File: src/rtl/snake_body_pkg.sv
// Shared constants and FSM encoding for the snake body tracker.
package snake_pkg;
  localparam int CELL     = 10;
  localparam int MAX_LEN  = 32;
  localparam int INIT_LEN = 3;
  localparam int SCREEN_W = 640;
  localparam int SCREEN_H = 480;

  typedef enum logic [1:0] {
    IDLE = 2'd0,
    RUN  = 2'd1,
    DEAD = 2'd2
  } state_t;
endpackage

File: src/rtl/snake_body_if.sv
// Step/grow control, raster probe and status outputs of the snake body tracker.
interface snake_body_if;
  logic       step;
  logic [9:0] head_x;
  logic [9:0] head_y;
  logic       grow;
  logic       pause;
  logic [9:0] pixel_row;
  logic [9:0] pixel_column;
  logic       body_on;
  logic       self_hit;
  logic [5:0] length;

  modport master (
    output step, head_x, head_y, grow, pause, pixel_row, pixel_column,
    input  body_on, self_hit, length
  );

  modport slave (
    input  step, head_x, head_y, grow, pause, pixel_row, pixel_column,
    output body_on, self_hit, length
  );
endinterface

File: src/rtl/snake_body_seg_hit.sv
// One history entry: exact match against the head, and raster pixel inside its cell.
module seg_hit #(
  parameter int CELL = 10
) (
  input  logic [9:0] ent_x,
  input  logic [9:0] ent_y,
  input  logic [9:0] head_x,
  input  logic [9:0] head_y,
  input  logic [9:0] pix_x,
  input  logic [9:0] pix_y,
  output logic       pt_eq,
  output logic       in_box
);
  logic [10:0] x_hi;
  logic [10:0] y_hi;

  // Upper box edges carried in 11 bits so cells near 1023 do not wrap.
  assign x_hi = {1'b0, ent_x} + 11'(CELL - 1);
  assign y_hi = {1'b0, ent_y} + 11'(CELL - 1);

  assign pt_eq  = (head_x == ent_x) && (head_y == ent_y);
  assign in_box = (pix_x >= ent_x) && ({1'b0, pix_x} <= x_hi) &&
                  (pix_y >= ent_y) && ({1'b0, pix_y} <= y_hi);
endmodule

File: src/rtl/snake_body.sv
// Snake body history: circular head buffer, tail drop by length, self-collision, raster overlay.
// state | meaning: IDLE no step yet | RUN tracking | DEAD collided, frozen until reset
module snake_body #(
  parameter int MAX_LEN  = snake_pkg::MAX_LEN,
  parameter int INIT_LEN = snake_pkg::INIT_LEN,
  parameter int CELL     = snake_pkg::CELL
) (
  input logic         clk,
  input logic         reset,
  snake_body_if.slave bus
);
  import snake_pkg::*;

  localparam int         PTR_W      = $clog2(MAX_LEN);
  localparam logic [5:0] MAX_LEN_L  = 6'(MAX_LEN);
  localparam logic [5:0] INIT_LEN_L = 6'(INIT_LEN);

  state_t             state_q, state_d;
  logic [PTR_W-1:0]   wr_ptr_q, wr_ptr_d;
  logic [5:0]         filled_q, filled_d;
  logic [5:0]         length_q, length_d;
  logic               grow_pending_q, grow_pending_d;
  logic               self_hit_q, self_hit_d;
  logic               body_on_q, body_on_d;
  logic [19:0]        mem_q [MAX_LEN];
  logic [19:0]        mem_d [MAX_LEN];
  logic [MAX_LEN-1:0] live, pt_eq, in_box;
  logic               can_update, step_acc, hit, grow_now;
  logic [5:0]         filled_inc;

  for (genvar i = 0; i < MAX_LEN; i++) begin : gen_seg
    logic [PTR_W-1:0] age;
    assign age     = wr_ptr_q - PTR_W'(1) - PTR_W'(i);
    assign live[i] = 6'(age) < filled_q;

    seg_hit #(.CELL(CELL)) u_seg_hit (
      .ent_x  (mem_q[i][19:10]),
      .ent_y  (mem_q[i][9:0]),
      .head_x (bus.head_x),
      .head_y (bus.head_y),
      .pix_x  (bus.pixel_column),
      .pix_y  (bus.pixel_row),
      .pt_eq  (pt_eq[i]),
      .in_box (in_box[i])
    );
  end

  always_comb begin
    state_d        = state_q;
    wr_ptr_d       = wr_ptr_q;
    filled_d       = filled_q;
    length_d       = length_q;
    grow_pending_d = grow_pending_q;
    self_hit_d     = self_hit_q;
    mem_d          = mem_q;
    filled_inc     = filled_q + 6'd1;

    can_update = !bus.pause && (state_q != DEAD);
    step_acc   = can_update && bus.step;
    hit        = |(pt_eq & live);
    grow_now   = grow_pending_q || (can_update && bus.grow);

    if (can_update && bus.grow) grow_pending_d = 1'b1;

    if (step_acc) begin
      if (hit) begin
        self_hit_d = 1'b1;
        state_d    = DEAD;
      end else begin
        mem_d[wr_ptr_q] = {bus.head_x, bus.head_y};
        wr_ptr_d        = wr_ptr_q + PTR_W'(1);
        state_d         = RUN;
        if (grow_now) begin
          grow_pending_d = 1'b0;
          if (length_q < MAX_LEN_L) length_d = length_q + 6'd1;
        end
        // Fill is capped by the post-growth length so a growing step keeps the old tail.
        filled_d = (filled_inc > length_d) ? length_d : filled_inc;
      end
    end

    body_on_d = (state_q != IDLE) && |(in_box & live);
  end

  always_ff @(posedge clk) begin
    if (reset) begin
      state_q        <= IDLE;
      wr_ptr_q       <= '0;
      filled_q       <= '0;
      length_q       <= INIT_LEN_L;
      grow_pending_q <= 1'b0;
      self_hit_q     <= 1'b0;
      body_on_q      <= 1'b0;
    end else begin
      state_q        <= state_d;
      wr_ptr_q       <= wr_ptr_d;
      filled_q       <= filled_d;
      length_q       <= length_d;
      grow_pending_q <= grow_pending_d;
      self_hit_q     <= self_hit_d;
      body_on_q      <= body_on_d;
    end
  end

  // Entries outside the live window are masked, so the storage needs no reset.
  always_ff @(posedge clk) begin
    mem_q <= mem_d;
  end

  assign bus.body_on  = body_on_q;
  assign bus.self_hit = self_hit_q;
  assign bus.length   = length_q;
endmodule
File: src/flat_wrapper.sv
// flat-port wrapper written by rule: the top's interface ports become plain ports
module snake_body_flat import snake_pkg::*;
#(
  parameter int MAX_LEN  = snake_pkg::MAX_LEN,
  parameter int INIT_LEN = snake_pkg::INIT_LEN,
  parameter int CELL     = snake_pkg::CELL
)
  (clk, reset, bus_step, bus_head_x, bus_head_y, bus_grow, bus_pause, bus_pixel_row, bus_pixel_column, bus_body_on, bus_self_hit, bus_length);
  snake_body_if bus_i ();
  input logic clk;
  input logic reset;
  input wire logic [$bits(bus_i.step)-1:0] bus_step;
  input wire logic [$bits(bus_i.head_x)-1:0] bus_head_x;
  input wire logic [$bits(bus_i.head_y)-1:0] bus_head_y;
  input wire logic [$bits(bus_i.grow)-1:0] bus_grow;
  input wire logic [$bits(bus_i.pause)-1:0] bus_pause;
  input wire logic [$bits(bus_i.pixel_row)-1:0] bus_pixel_row;
  input wire logic [$bits(bus_i.pixel_column)-1:0] bus_pixel_column;
  output wire logic [$bits(bus_i.body_on)-1:0] bus_body_on;
  output wire logic [$bits(bus_i.self_hit)-1:0] bus_self_hit;
  output wire logic [$bits(bus_i.length)-1:0] bus_length;
  assign bus_i.step = bus_step;
  assign bus_i.head_x = bus_head_x;
  assign bus_i.head_y = bus_head_y;
  assign bus_i.grow = bus_grow;
  assign bus_i.pause = bus_pause;
  assign bus_i.pixel_row = bus_pixel_row;
  assign bus_i.pixel_column = bus_pixel_column;
  assign bus_body_on = bus_i.body_on;
  assign bus_self_hit = bus_i.self_hit;
  assign bus_length = bus_i.length;
  snake_body #(.MAX_LEN(MAX_LEN), .INIT_LEN(INIT_LEN), .CELL(CELL)) u_core (.clk(clk), .reset(reset), .bus(bus_i));
endmodule
File: config.mk
export PLATFORM = asap7
export DESIGN_NAME = snake_body_flat
export DESIGN_NICKNAME = d
export VERILOG_FILES = /design/src/rtl/snake_body_pkg.sv /design/src/rtl/snake_body_if.sv /design/src/rtl/snake_body_seg_hit.sv /design/src/rtl/snake_body.sv /design/src/flat_wrapper.sv
export SDC_FILE = /design/constraint.sdc
export NUM_CORES = 2
export LEC_CHECK = 0
export BUFFER_PORTS_ARGS = -buffer_cell BUFx2_ASAP7_75t_R
export CAP_MARGIN = 20
export CORE_ASPECT_RATIO = 0.7
export CORE_MARGIN = 2.5
export CORE_UTILIZATION = 40
export CORNER = BC
export CTS_CLUSTER_DIAMETER = 8
export DETAILED_ROUTE_END_ITERATION = 10
export PLACE_DENSITY = 0.66
export SYNTH_ARGS = -nofsm -noshare
export SYNTH_HDL_FRONTEND = slang
export SYNTH_HIERARCHICAL = 1
export SYNTH_MINIMUM_KEEP_SIZE = 0
export SYNTH_SLANG_ARGS = --single-unit
File: constraint.sdc
# times in ps, capacitances in fF
create_clock -name clk -period 1120 [get_ports clk]
set_clock_uncertainty 5 [all_clocks]
set_input_delay 224 -clock clk [delete_from_list [all_inputs] [get_ports clk]]
set_output_delay 224 -clock clk [all_outputs]
set_load 1 [all_outputs]
==> flow_summary.toml <==
[pwr]
leakagePower_uw = 0.863
powerDensity_mw_per_mm2 = 3580
worst_ir_drop_vdd_uv = 2620

[cells_and_area]
cell_area_after_layout_mm2 = 0.00123
final_layout_size_suffix_gt1_share_pct = 35.5
synthToLayoutAreaGrowth_pct = -0.182
nets_finish = 10628
num-fill-cells = 14182
final_core_util_pct = 40.4
ant_cells = 0

[floorplan]
starting_utilization_of_the_core_area_pct = 40.4
i_o_pins = 53
die_area_mm2 = 0.00366
die_h_um = 51.4
die-width_um = 71.2
core_mm2 = 0.00304
fp-row-count = 170

[synth]
synthesis.area_per_instance_um2 = 0.111
total_of_warnings_raised_by_yosys = 65
synth_top_area_cell = "DFFHQNx1_ASAP7_75t_R"
synthesis.instances = 11047
post_synth_instance_area_mm2 = 0.00123
synth_cell_types = 49
synth_seq_area_share_pct = 15.7
post_syn_nets = 11092
synth_simple_gate_area_share_pct = 24.0
yosys.area.top_type_share_pct = 15.7
dominantRegCellSynth = "DFFHQNx1_ASAP7_75t_R"
synth-xor-area-share_pct = 14.7
largest_family_of_logic_cells_by_synthesized_area = "compound AO/OA/AOI/OAI gates"
synth-compound-area-share_pct = 30.9
synth-async-reset-ratio_pct = 0
yosys.area_share.adder_pct = 2.95
synth.area.top_cells = "DFFHQNx1_ASAP7_75t_R (16%), XNOR2x2_ASAP7_75t_R (13%), AO21x1_ASAP7_75t_R (7.7%)"
yosys_register_bits = 662

[detailed_routing]
drt_first_iter_violations = 2525
vias_per_cell = 9.08
drt_pre_antenna_iters = 6
ant_nets = 0
detailroute.via_count = 100999
drt-wirelength-per-cell_um = 3.02
postRouteWirelength_mm = 33.6
drc = 0

[placed_design]
weighted_congestion_reported_at_the_end_of_routability_driven_placement = 0.615
dpl_worst_slack_ps = 277
place_hpwl_mm = 24.0
io_buffers = 52
placed_area_mm2 = 0.00120

[grt]
grt_first_pass_wirelength_mm = 48.8
grt_start_max_net_pins = 85
groute.usage.overall_pct = 10.4
vias_in_the_first_global_route = 85107
globalRouteOverflowTotal = 0

[timing]
grt_setup_unrepaired = "no"
postLayoutSetupSlackWorst_ps = 323
final_setup_violation_count = 0
timing.hold.ws_ps = 40.2
worst_slew_margin_rel_pct = 2.48
fmax_ghz = 1.26
layout_worst_path_cycle_share_pct = 71.1
setup-tns-final_ps = 0
timing.final.max_slew_violations = 0
timing_worst_slew_pin_value_ps = 312
layout_min_cycle_time_ps = 797
hold_viol = 0

[clock_network]
ctsRootBufferMaster = "BUFx16f_ASAP7_75t_R"
clkTransAtPathRegs_ps = 14
clock_sink_count = 662
cts_max_path_buffers = 3
htree_levels = 2
cts-hold-fix-buffers = 0
cts_tree = "built"
postCtsSetupRepairBufs = 0
numCtsBuffers = 44
later_pin_clock_latency_in_the_skew_report_ps = 81
postCtsResizedCells = 0

[critical_path]
worstSetupPathType = "in2reg"
path_cells = "BUFx2 > BUFx3 > XNOR2x2 > AND4x1 > AND5x1 > AND3x1 > AO33x2 > AO221x1 > OR4x1 > NOR2x2 > NAND2x1 > OA21x2"
worstSetupEndpointType = "register"
cp_data_arrival_time_ps = 853
cpMaxStageDelayCell = "NAND2x1_ASAP7_75t_R"
cp-start-kind = "primary input"
cp_data_required_time_ps = 1176
cpPeakStageDelay_ps = 109
critical_path.max_fanout = 70

[min_path]
hp-class = "reg2reg"

[job]
maxCapViolations = 0

[outcome]
status = "complete, no violations"
[Yosys cell counts (33+ instances only)]
library cell and n:
AND2x2_ASAP7_75t_R 342, AND3x1_ASAP7_75t_R 430, AND4x1_ASAP7_75t_R 289, AND4x2_ASAP7_75t_R 96
AND5x1_ASAP7_75t_R 99, AO21x1_ASAP7_75t_R 1081, AO221x1_ASAP7_75t_R 199, AO221x2_ASAP7_75t_R 34
AO22x1_ASAP7_75t_R 232, AO31x2_ASAP7_75t_R 67, AO32x1_ASAP7_75t_R 136, AOI21x1_ASAP7_75t_R 109
AOI221x1_ASAP7_75t_R 65, AOI22x1_ASAP7_75t_R 69, BUFx2_ASAP7_75t_R 408, BUFx3_ASAP7_75t_R 159
BUFx6f_ASAP7_75t_R 108, DFFHQNx1_ASAP7_75t_R 662, INVx1_ASAP7_75t_R 1801, MAJx2_ASAP7_75t_R 276
NAND2x1_ASAP7_75t_R 887, NAND2x2_ASAP7_75t_R 33, NAND3x1_ASAP7_75t_R 65, NOR2x1_ASAP7_75t_R 131
OA211x2_ASAP7_75t_R 183, OA21x2_ASAP7_75t_R 871, OA22x2_ASAP7_75t_R 98, OA33x2_ASAP7_75t_R 33
OAI21x1_ASAP7_75t_R 114, OR2x2_ASAP7_75t_R 217, OR2x4_ASAP7_75t_R 64, OR3x1_ASAP7_75t_R 309
OR4x1_ASAP7_75t_R 127, OR5x1_ASAP7_75t_R 34, XNOR2x2_ASAP7_75t_R 1028, XOR2x2_ASAP7_75t_R 97
[report_power, final]
group | total [µW] | switching, µW | internal [µW]
sequential | 1100 | 56.6 | 1040
clock | 1050 | 446 | 609
combinational | 2230 | 1080 | 1150
total | 4390 | 1580 | 2800
[flip-flops by register name, summed over array words and instances (netlist names)]
signal	flops
u_core/mem_q	640
u_core/bus.length	6
u_core/filled_q	6
u_core/wr_ptr_q	5
u_core/state_q	2
u_core/bus.body_on	1
u_core/bus.self_hit	1
u_core/grow_pending_q	1
[layer usage]
metal / part of all wire (%) / wire length [µm] / global-route usage [%] / vias to the layer above
M7: 0 / 0 / 0 / -
M6: 0.062 / 21 / 0 / 0
M5: 1.3 / 450 / 0.957 / 22
M4: 15 / 5150 / 3.44 / 342
M3: 43 / 14600 / 18.9 / 7798
M2: 40 / 13400 / 27.3 / 55511
M1: - / - / - / 37326
[cell families after synthesis]
kind of cell               count (synthesis)
AOI/OAI and AO/OA                       3344
xor gates and xnor gates                1125
adders and majority gates                276
buffers and inverters                   2514
DFF                                      662
and+or+nand+nor                         3126
[layout by cell type, fill, tap and decap left out, types with 27 or more instances in the layout]
cell / count
OA33x2_ASAP7_75t_R: 33
OR2x2_ASAP7_75t_R: 216
AO21x1_ASAP7_75t_R: 1081
BUFx6f_ASAP7_75t_R: 27
AOI22x1_ASAP7_75t_R: 69
OR2x4_ASAP7_75t_R: 65
OA22x2_ASAP7_75t_R: 98
XOR2x2_ASAP7_75t_R: 97
AND5x1_ASAP7_75t_R: 99
AOI21x1_ASAP7_75t_R: 109
AO221x2_ASAP7_75t_R: 34
NOR2x1_ASAP7_75t_R: 130
BUFx3_ASAP7_75t_R: 129
AO221x1_ASAP7_75t_R: 199
AO22x1_ASAP7_75t_R: 232
AND4x1_ASAP7_75t_R: 289
AOI221x1_ASAP7_75t_R: 65
MAJx2_ASAP7_75t_R: 276
NAND3x1_ASAP7_75t_R: 65
AND4x2_ASAP7_75t_R: 96
NAND2x1_ASAP7_75t_R: 887
BUFx24_ASAP7_75t_R: 42
OA222x2_ASAP7_75t_R: 32
DFFHQNx1_ASAP7_75t_R: 662
INVx1_ASAP7_75t_R: 1801
OR4x1_ASAP7_75t_R: 127
AO31x2_ASAP7_75t_R: 67
OA211x2_ASAP7_75t_R: 183
AND2x2_ASAP7_75t_R: 342
OR5x1_ASAP7_75t_R: 34
OR3x1_ASAP7_75t_R: 309
OAI21x1_ASAP7_75t_R: 114
OA21x2_ASAP7_75t_R: 871
XNOR2x2_ASAP7_75t_R: 1028
AND3x1_ASAP7_75t_R: 430
NAND2x2_ASAP7_75t_R: 33
AO32x1_ASAP7_75t_R: 136
BUFx2_ASAP7_75t_R: 35
[worst max-delay path: cells and delay by family]
kind | cells | cell delay, ps
AOI/OAI and AO/OA | 3 | 71
and+or+nand+nor | 6 | 355
xor gates and xnor gates | 1 | 30
buffers and inverters | 2 | 77
[through the flow]
stage | power, µW | instances
floorplan | 3120 | 11047
global placement | 3310 | 11047
detailed placement | 3330 | 11049
CTS | 4360 | 11128
global route | 4490 | 11128
finish | 4390 | 11128
[path summary, 6_finish.rpt]
path,slack [ps],cells after the start,to,startpoint
max,323,12,u_core/mem_q[453]$_DFFE_PP_,bus_head_y[5]
min,40,2,u_core/mem_q[387]$_DFFE_PP_,u_core/mem_q[387]$_DFFE_PP_
max reg2reg,434,11,u_core/mem_q[453]$_DFFE_PP_,u_core/wr_ptr_q[2]$_SDFFE_PP0P_
min reg2reg,40,2,u_core/mem_q[387]$_DFFE_PP_,u_core/mem_q[387]$_DFFE_PP_
[cell type report]
cell class	instances	area, µm²	area share [%]
well taps	512	14.9	1.22
repair buffers	201	19.3	1.57
multi-input cells	7871	891	72.7
clock buffers	56	21.3	1.74
inverters	1803	78.9	6.44
flip-flops and latches	662	193	15.7
clock inverters	23	7.64	0.623
Note: power is estimated with default switching activity, not from simulation.
